## src/rtl/inst_loader_if.sv

```systemverilog
// Byte-stream and instruction-memory write signals of the boot loader.
// master: the loader; slave: the byte source and instruction memory.
interface inst_loader_if #(
   parameter int unsigned ABITS = 32,
   parameter int unsigned DBITS = 32
);
   logic             rx_valid;
   logic [7:0]       rx_data;
   logic             rx_ready;
   logic             mem_we;
   logic [ABITS-1:0] mem_addr;
   logic [DBITS-1:0] mem_din;

   modport master (
      input  rx_valid,
      input  rx_data,
      output rx_ready,
      output mem_we,
      output mem_addr,
      output mem_din
   );

   modport slave (
      output rx_valid,
      output rx_data,
      input  rx_ready,
      input  mem_we,
      input  mem_addr,
      input  mem_din
   );
endinterface

```

## src/rtl/inst_loader.sv

```systemverilog
// Boot loader: big-endian byte stream -> instruction memory words; holds the CPU in reset.
// Define LOADER_CHECKSUM_EN to require a trailing 32-bit wrapping sum of the data words.
module inst_loader #(
   parameter int unsigned ABITS     = 32,
   parameter int unsigned DBITS     = 32,
   parameter int unsigned MAX_WORDS = 1024
) (
   input  logic          clk,
   input  logic          rst,
   input  logic          start,
   inst_loader_if.master bus,
   output logic          cpu_rst,
   output logic          busy,
   output logic          done,
   output logic          error
);

`ifdef LOADER_CHECKSUM_EN
   typedef enum logic [2:0] {StIdle, StHdr, StData, StCsum, StDone, StError} state_e;
   localparam state_e StAfterData = StCsum;
`else
   typedef enum logic [2:0] {StIdle, StHdr, StData, StDone, StError} state_e;
   localparam state_e StAfterData = StDone;
`endif

   state_e           state_q, state_d;
   logic [1:0]       byte_cnt_q, byte_cnt_d;
   logic [23:0]      shift_q, shift_d;
   logic [31:0]      count_q, count_d;
   logic [ABITS-1:0] word_idx_q, word_idx_d;
   logic             mem_we_q, mem_we_d;
   logic [ABITS-1:0] mem_addr_q, mem_addr_d;
   logic [DBITS-1:0] mem_din_q, mem_din_d;
`ifdef LOADER_CHECKSUM_EN
   logic [31:0]      csum_q, csum_d;
`endif

   logic        rx_ready;
   logic        accept;
   logic        last_byte;
   logic [31:0] word;

   assign rx_ready  = (state_q == StHdr) || (state_q == StData)
`ifdef LOADER_CHECKSUM_EN
                      || (state_q == StCsum)
`endif
                      ;
   assign accept    = rx_ready && bus.rx_valid;
   assign last_byte = (byte_cnt_q == 2'd3);
   // Completed word as of the byte currently on the bus.
   assign word      = {shift_q, bus.rx_data};

   always_comb begin
      state_d    = state_q;
      byte_cnt_d = byte_cnt_q;
      shift_d    = shift_q;
      count_d    = count_q;
      word_idx_d = word_idx_q;
      mem_we_d   = 1'b0;
      mem_addr_d = mem_addr_q;
      mem_din_d  = mem_din_q;
`ifdef LOADER_CHECKSUM_EN
      csum_d     = csum_q;
`endif

      if (accept) begin
         shift_d    = {shift_q[15:0], bus.rx_data};
         byte_cnt_d = byte_cnt_q + 2'd1;
      end

      unique case (state_q)
         StIdle, StDone, StError: begin
            if (start) begin
               state_d    = StHdr;
               byte_cnt_d = 2'd0;
               shift_d    = '0;
               word_idx_d = '0;
`ifdef LOADER_CHECKSUM_EN
               csum_d     = '0;
`endif
            end
         end
         StHdr: begin
            if (accept && last_byte) begin
               count_d = word;
               if (word == 32'd0) begin
                  state_d = StAfterData;
               end else if (word > MAX_WORDS) begin
                  state_d = StError;
               end else begin
                  state_d = StData;
               end
            end
         end
         StData: begin
            if (accept && last_byte) begin
               mem_we_d   = 1'b1;
               mem_addr_d = word_idx_q;
               mem_din_d  = DBITS'(word);
               word_idx_d = word_idx_q + 1'b1;
`ifdef LOADER_CHECKSUM_EN
               csum_d     = csum_q + word;
`endif
               if (32'(word_idx_q) + 32'd1 == count_q) begin
                  state_d = StAfterData;
               end
            end
         end
`ifdef LOADER_CHECKSUM_EN
         StCsum: begin
            if (accept && last_byte) begin
               state_d = (word == csum_q) ? StDone : StError;
            end
         end
`endif
         default: state_d = StIdle;
      endcase
   end

   always_ff @(posedge clk) begin
      if (rst) begin
         state_q    <= StIdle;
         byte_cnt_q <= '0;
         shift_q    <= '0;
         count_q    <= '0;
         word_idx_q <= '0;
         mem_we_q   <= 1'b0;
         mem_addr_q <= '0;
         mem_din_q  <= '0;
`ifdef LOADER_CHECKSUM_EN
         csum_q     <= '0;
`endif
      end else begin
         state_q    <= state_d;
         byte_cnt_q <= byte_cnt_d;
         shift_q    <= shift_d;
         count_q    <= count_d;
         word_idx_q <= word_idx_d;
         mem_we_q   <= mem_we_d;
         mem_addr_q <= mem_addr_d;
         mem_din_q  <= mem_din_d;
`ifdef LOADER_CHECKSUM_EN
         csum_q     <= csum_d;
`endif
      end
   end

   assign bus.rx_ready = rx_ready;
   assign bus.mem_we   = mem_we_q;
   assign bus.mem_addr = mem_addr_q;
   assign bus.mem_din  = mem_din_q;
   assign busy         = rx_ready;
   assign done         = (state_q == StDone);
   assign error        = (state_q == StError);
   assign cpu_rst      = (state_q != StDone);

endmodule

```

## src/flat_wrapper.sv

```systemverilog
// flat-port wrapper written by rule: the top's interface ports become plain ports
module inst_loader_flat 
#(
   parameter int unsigned ABITS     = 32,
   parameter int unsigned DBITS     = 32,
   parameter int unsigned MAX_WORDS = 1024
)
  (clk, rst, start, cpu_rst, busy, done, error, bus_rx_valid, bus_rx_data, bus_rx_ready, bus_mem_we, bus_mem_addr, bus_mem_din);
  inst_loader_if #(.ABITS(ABITS), .DBITS(DBITS)) bus_i ();
  input  logic clk;
  input  logic rst;
  input  logic start;
  output logic cpu_rst;
  output logic busy;
  output logic done;
  output logic error;
  input wire logic [$bits(bus_i.rx_valid)-1:0] bus_rx_valid;
  input wire logic [$bits(bus_i.rx_data)-1:0] bus_rx_data;
  output wire logic [$bits(bus_i.rx_ready)-1:0] bus_rx_ready;
  output wire logic [$bits(bus_i.mem_we)-1:0] bus_mem_we;
  output wire logic [$bits(bus_i.mem_addr)-1:0] bus_mem_addr;
  output wire logic [$bits(bus_i.mem_din)-1:0] bus_mem_din;
  assign bus_i.rx_valid = bus_rx_valid;
  assign bus_i.rx_data = bus_rx_data;
  assign bus_rx_ready = bus_i.rx_ready;
  assign bus_mem_we = bus_i.mem_we;
  assign bus_mem_addr = bus_i.mem_addr;
  assign bus_mem_din = bus_i.mem_din;
  inst_loader #(.ABITS(ABITS), .DBITS(DBITS), .MAX_WORDS(MAX_WORDS)) u_core (.clk(clk), .rst(rst), .start(start), .bus(bus_i), .cpu_rst(cpu_rst), .busy(busy), .done(done), .error(error));
endmodule
```

## config.mk

```make
export PLATFORM = ihp-sg13g2
export DESIGN_NAME = inst_loader_flat
export DESIGN_NICKNAME = d
export VERILOG_FILES = /design/src/rtl/inst_loader_if.sv /design/src/rtl/inst_loader.sv /design/src/flat_wrapper.sv
export SDC_FILE = /design/constraint.sdc
export NUM_CORES = 1
export LEC_CHECK = 0
export BUFFER_PORTS_ARGS = -buffer_cell sg13g2_buf_2
export CAP_MARGIN = 20
export CELL_PAD_IN_SITES_DETAIL_PLACEMENT = 1
export CELL_PAD_IN_SITES_GLOBAL_PLACEMENT = 1
export CORE_MARGIN = 20
export CORE_UTILIZATION = 43
export DETAILED_ROUTE_END_ITERATION = 16
export GPL_ROUTABILITY_DRIVEN = 1
export GPL_TIMING_DRIVEN = 1
export MAX_ROUTING_LAYER = Metal4
export PLACE_DENSITY = 0.79
export SYNTH_ARGS = -nofsm -noshare
export SYNTH_HDL_FRONTEND = slang
export SYNTH_SLANG_ARGS = --single-unit
```

## constraint.sdc

```tcl
create_clock -name clk -period 1.7 [get_ports clk]
set_input_delay 0.34 -clock clk [delete_from_list [all_inputs] [get_ports clk]]
set_output_delay 0.34 -clock clk [all_outputs]
set_load 0.01 [all_outputs]
```

==> results.cfg, run 1 <==
[worst_setup_path]
slowest_delay_ns = 0.24
cp.arrival_ns = 2.00
r2r-end = u_core.state_q[0]
end_kind = register
path_depth = 9
required_ns = 1.94
cp_top_family = simple AND/OR/NAND/NOR gates
rr_worst_depth = 9
crit_buf_inv = 2
worst_setup_path_start_kind = register
path_max_fanout = 5
critPathSlowestCell = and4_1
reg2reg_from = u_core.word_idx_q[7]
path_class = reg -> reg
r2r_slack_ns = -0.06
path_cells = buf_1 > and4_1 > nand3_1 > buf_4 > nor4_1 > a21o_1 > nand4_1 > or4_1 > o21ai_1

[route]
wl_per_cell_um = 26.3
vias = 7811
viasPerCell = 5.69
drt-total-wl_um = 36100
drc = 0
firstDrtPassIters = 4
drtAntennaViolNets = 0
drtIter0Drc = 371

[synth]
yosys.cell_types.count = 32
syn-mean-instance-area_sq_um = 15.3
synth_seq_area_share = 0.501
synth_area_leaders = dfrbpq_1 (50%), nand2_1 (12%), a21oi_1 (9.8%), buf_1 (2.6%), xnor2_1 (2.4%)
ys_seq_elements = 158
synth_top_area_frac = 0.501
syn_area_sq_um = 15500
yosys-top-cells-count = nand2_1 (258), a21oi_1 (167), dfrbpq_1 (158)
synth_largest_area_cell = dfrbpq_1
synth_most_common_cell = nand2_1
yosys_most_used_dff = dfrbpq_1
ys_warn_count = 1
netlist_instances = 1010

[clocking]
clk_latency_ns = 0.37
htreeDepth = 5
cts_tree = done
numCtsBuffers = 49
clockRootBuffer = buf_8
cts.sinks = 158
cts_max_path_buffers = 3
path_clk_slew_ns = 0.03

[status]
violations = max-fanout violations, negative setup slack
status = complete, but fails checks

[sta]
finClkSkew_ns = 0.00569
holdWs_ns = 0.180
setup_viol = 1
setup_ws_ns = -0.0603
worstMarginPinSlew_ns = 0.259
max_freq_mhz = 568
maxSlewHeadroom = 0.897
finalSetupTns_ns = -0.0603
hold_violations = 0
drv_fanout = 1
finalCritPeriodShare = 1.04
grt_setup_unrepaired = yes
period_needed_ns = 1.76
maxSlewViolCount = 0

[min_path]
hold_depth = 3
hold_class = in -> reg
hold_start = bus_rx_data[3]
hold_end = u_core.count_q[3]

[cells_and_area]
register_area_sq_um = 7740
drive_gt1_frac = 0.125
finalInstanceArea_sq_um = 19400
fillers = 2441
diodes = 0
stdcell_count = 1373
utilization = 0.554
areaGrowthSynthToFinish_pct = 25.5
multi_input_area_sq_um = 6680
nets = 1385

[floorplanning]
core_sq_um = 35000
die_area_sq_um = 52700
rows = 49
initial_core_util = 0.441
io_pins = 82
nWellTaps = 0
die_w_um = 230
dieHeight_um = 230

[run]
drv_cap = 0

[place]
place_inst = 1312
dpl_cell_area_sq_um = 17700
io_buffer_count = 81
place.detailed.hpwl_um = 27600
pre_cts_ws_ns = -0.103
place_congestion = 0.632

[grt]
grt_pass1_vias = 8259
grt-ovfl-total = 0
grt_max_degree = 17
antenna_found_initial = 0
grt_use_total = 0.127
grt_first_pass_wirelength_um = 56200

[pwr]
pwr_density_cell_nw_per_um2 = 510
p_leak_nw = 928
p_total_mw = 9.89
ir_worst_vdd_mv = 15.6
worst reg2reg max path, stage by stage (launching register included):
cell and delay [ns]:
dfrbpq_1 0.18, buf_1 0.14, and4_1 0.24, nand3_1 0.20, buf_4 0.13, nor4_1 0.16
a21o_1 0.13, nand4_1 0.13, or4_1 0.22, o21ai_1 0.11
cell type report:
class	instances	area share
Sequential cell	158	0.399
Clock buffer	49	0.0776
Multi-Input combinational cell	724	0.344
Inverter	28	0.00786
Tie cell	158	0.0591
Timing Repair Buffer	254	0.111
Clock inverter	2	0.000561
report_power, final:
part | internal (mW) | switching, mW
combinational | 0.217 | 0.447
sequential | 5.10 | 0.0430
clock | 2.79 | 1.29
layout by cell type, fill, tap and decap left out, types with 3 or more instances in the layout:
| cell | Yosys | final |
|---|---|---|
| a22oi_1 | 8 | 8 |
| nand3_1 | 28 | 28 |
| nand2b_1 | 9 | 9 |
| nand4_1 | 20 | 20 |
| mux2_1 | 6 | 6 |
| and2_1 | 5 | 5 |
| buf_1 | 56 | 142 |
| and3_1 | 6 | 6 |
| a221oi_1 | 5 | 5 |
| and4_1 | 11 | 10 |
| tiehi | 1 | 158 |
| xnor2_1 | 26 | 26 |
| nand2_1 | 258 | 258 |
| buf_16 | 0 | 16 |
| nor3_2 | 2 | 3 |
| nor3_1 | 22 | 21 |
| xor2_1 | 7 | 7 |
| nor2_1 | 43 | 41 |
| buf_2 | 31 | 101 |
| a21oi_1 | 167 | 167 |
| nor2b_1 | 6 | 6 |
| nand3b_1 | 11 | 11 |
| or2_1 | 4 | 4 |
| dfrbpq_1 | 158 | 158 |
| o21ai_1 | 37 | 37 |
| or4_1 | 10 | 10 |
| inv_1 | 28 | 30 |
| or3_1 | 5 | 5 |
| buf_8 | 7 | 39 |
| nor4_2 | 2 | 5 |
| buf_4 | 5 | 5 |
| nor4_1 | 18 | 15 |
| a21o_1 | 8 | 8 |
cells by family after synthesis:
logic type | share of synthesized area
and+or+nand+nor | 0.254
AOI/OAI and AO/OA | 0.137
muxes | 0.00704
other | 0.000470
xor gates and xnor gates | 0.0310
buffers and inverters | 0.0697
DFF | 0.501
registers in the layout (all words and copies together), names as in the netlist:
register and count:
u_core.bus.mem_addr 32, u_core.shift_q 24, u_core.byte_cnt_q 2, u_core.count_q 32, u_core.state_q 3, u_core.bus.mem_we 1, u_core.bus.mem_din 32, u_core.word_idx_q 32
per-layer routing:
layer	wire, um	vias up	GRT usage
Metal3	15000	134	0.138
Metal4	923	0	0.00134
Metal5	0	-	-
Metal2	20100	3557	0.237
Metal1	-	4120	-
worst max-delay path by stage:
| stage | start | to | slack, ns |
|---|---|---|---|
| after floorplan | u_core.word_idx_q[6] | u_core.state_q[0] | 0.07 |
| after global placement | bus_rx_data[5] | u_core.state_q[0] | -0.06 |
| after detailed placement | bus_rx_data[5] | u_core.state_q[0] | -0.10 |
| after CTS | u_core.word_idx_q[2] | u_core.state_q[0] | 0.003 |
| after global routing | u_core.word_idx_q[7] | u_core.state_q[0] | -0.12 |
| final | u_core.word_idx_q[7] | u_core.state_q[0] | -0.06 |
what timing repair did:
action,CTS,global route
setup buffers,3,7
setup endpoints to repair,2,7
pin swaps,2,13
hold buffers,0,0
gates resized for setup,0,19
Note: power is estimated with default switching activity, not from simulation.
==> inputs of run 2 (changes only) <==
--- a/config.mk
+++ b/config.mk
@@ -16,6 +16,8 @@
 export GPL_TIMING_DRIVEN = 1
 export MAX_ROUTING_LAYER = Metal4
 export PLACE_DENSITY = 0.79
+export REMOVE_ABC_BUFFERS = 1
 export SYNTH_ARGS = -nofsm -noshare
 export SYNTH_HDL_FRONTEND = slang
 export SYNTH_SLANG_ARGS = --single-unit
+export TNS_END_PERCENT = 20
==> results.cfg, run 2 (synthesized netlist as in run 1, its figures left out) <==
[status]
status = complete, but fails checks
violations = max-fanout violations

[place]
io_buffer_count = 81
place.detailed.hpwl_um = 27500
place_congestion = 0.614
dpl_cell_area_sq_um = 17800

[worst_setup_path]
cp.arrival_ns = 1.92
slowest_delay_ns = 0.22
worst_setup_path_start_kind = register
path_cells = buf_1 > buf_2 > nand3_1 > nor3_1 > xnor2_1 > nand4_1 > or4_1 > or4_1 > o21ai_1
path_class = reg -> reg
path_max_fanout = 5
end_kind = register
required_ns = 1.94
critPathSlowestCell = or4_1
crit_top_cell = or4_1

[route]
vias = 7886
drtIter0Drc = 403
drc = 0
drtAntennaViolNets = 0
drt-total-wl_um = 35700
wl_per_cell_um = 25.8
viasPerCell = 5.69
firstDrtPassIters = 4

[floorplanning]
rows = 49
dieHeight_um = 230
nWellTaps = 0
io_pins = 82
die_w_um = 230
core_sq_um = 35000
initial_core_util = 0.441
die_area_sq_um = 52700

[clocking]
cts_max_path_buffers = 3
clockRootBuffer = buf_8
holdBufCountCts = 0
cts.sinks = 158
clk_latency_ns = 0.37
numCtsBuffers = 49
htreeDepth = 5
path_clk_slew_ns = 0.03
cts_tree = done

[cells_and_area]
nets = 1398
drive_gt1_frac = 0.125
register_area_sq_um = 7740
multi_input_area_sq_um = 6670
fillers = 2469
diodes = 0
layout_commonest_cell = nand2_1
areaGrowthSynthToFinish_pct = 25.9
final_cell_mix = nand2_1 (258), a21oi_1 (167), dfrbpq_1 (158), tiehi (158), buf_1 (153)
finalInstanceArea_sq_um = 19500

[pwr]
p_leak_nw = 922
ir_worst_vdd_mv = 25.6
pwr_density_cell_nw_per_um2 = 506
p_total_mw = 9.84

[sta]
grt_setup_unrepaired = yes
finalCritPeriodShare = 0.990
finClkSkew_ns = 0.00903
max_freq_mhz = 594
maxSlewViolCount = 0
drv_fanout = 1
maxSlewHeadroom = 0.892
setup_viol = 0
worstMarginPinSlew_ns = 0.271
period_needed_ns = 1.68
finalSetupTns_ns = 0
hold_violations = 0

[grt]
grt-ovfl-total = 0
grt_first_pass_wirelength_um = 56600
grt_pass1_vias = 8407
grt_max_degree = 17
antenna_found_initial = 0
grt_use_total = 0.127

[run]
drv_cap = 0

[min_path]
hold_class = in -> reg
[run 2: cell count changes in the layout (fill, tap and decap cells not counted)]
cell / previous run / this run
buf_2: 101 / 104
nor3_2: 3 / 2
nor3_1: 21 / 22
buf_8: 39 / 36
buf_4: 5 / 7
buf_1: 142 / 153
[run 2: through the flow]
stage / std cells / hold WS, ns / util / setup slack (ns)
3_3_place_gp: 1325 / 0.287 / 0.508 / 0.0467
4_1_cts: 1378 / 0.156 / 0.552 / 0.00317
5_1_grt: 1386 / 0.163 / 0.555 / -0.0589
2_1_floorplan: 1068 / 0.279 / - / -1.39
6_report: 1386 / 0.180 / 0.555 / 0.0167
3_5_place_dp: 1326 / 0.290 / 0.508 / -0.0285
[run 2: critical path, delay by kind of cell, from the launching register on]
| family | cells | cell delay [ns] |
|---|---|---|
| AOI/OAI and AO/OA | 1 | 0.09 |
| xor gates and xnor gates | 1 | 0.15 |
| DFF | 1 | 0.18 |
| buffers and inverters | 2 | 0.23 |
| and+or+nand+nor | 5 | 0.91 |
[run 2: path summary, 6_finish.rpt]
kind                           start                 endpoint  slack, ns  depth (start not counted)
min reg2reg  u_core.bus.mem_addr[12]  u_core.bus.mem_addr[12]       0.29                          2
min                   bus_rx_data[3]        u_core.count_q[3]       0.18                          3
max reg2reg     u_core.word_idx_q[1]        u_core.state_q[0]       0.02                          9
max             u_core.word_idx_q[1]        u_core.state_q[0]       0.02                          9
[run 2: repair_timing]
item,4_1_cts,5_1_grt
resized for setup,1,11
setup buffers,1,8
endpoints found under the setup margin,1,5
hold endpoints to repair,0,0
pin swaps,1,7
[run 2: layer usage]
layer | wire (um) | global-route usage
Metal3 | 15200 | 0.139
Metal4 | 853 | 0.000920
Metal2 | 19700 | 0.237
Metal5 | 0 | -
[run 2: power by group]
part	internal, mW	switching [mW]	total, mW
Combinational	0.209	0.435	0.644
Clock	2.79	1.26	4.06
Sequential	5.10	0.0330	5.13
Total	8.10	1.73	9.84
[run 2: cell type report]
type / count / share of cell area
flip-flops and latches: 158 / 0.398
multi-input cells: 724 / 0.343
repair buffers: 267 / 0.114
clock buffers: 49 / 0.0773
tie cells: 158 / 0.0589
inverters: 28 / 0.00784
clock inverters: 2 / 0.000560
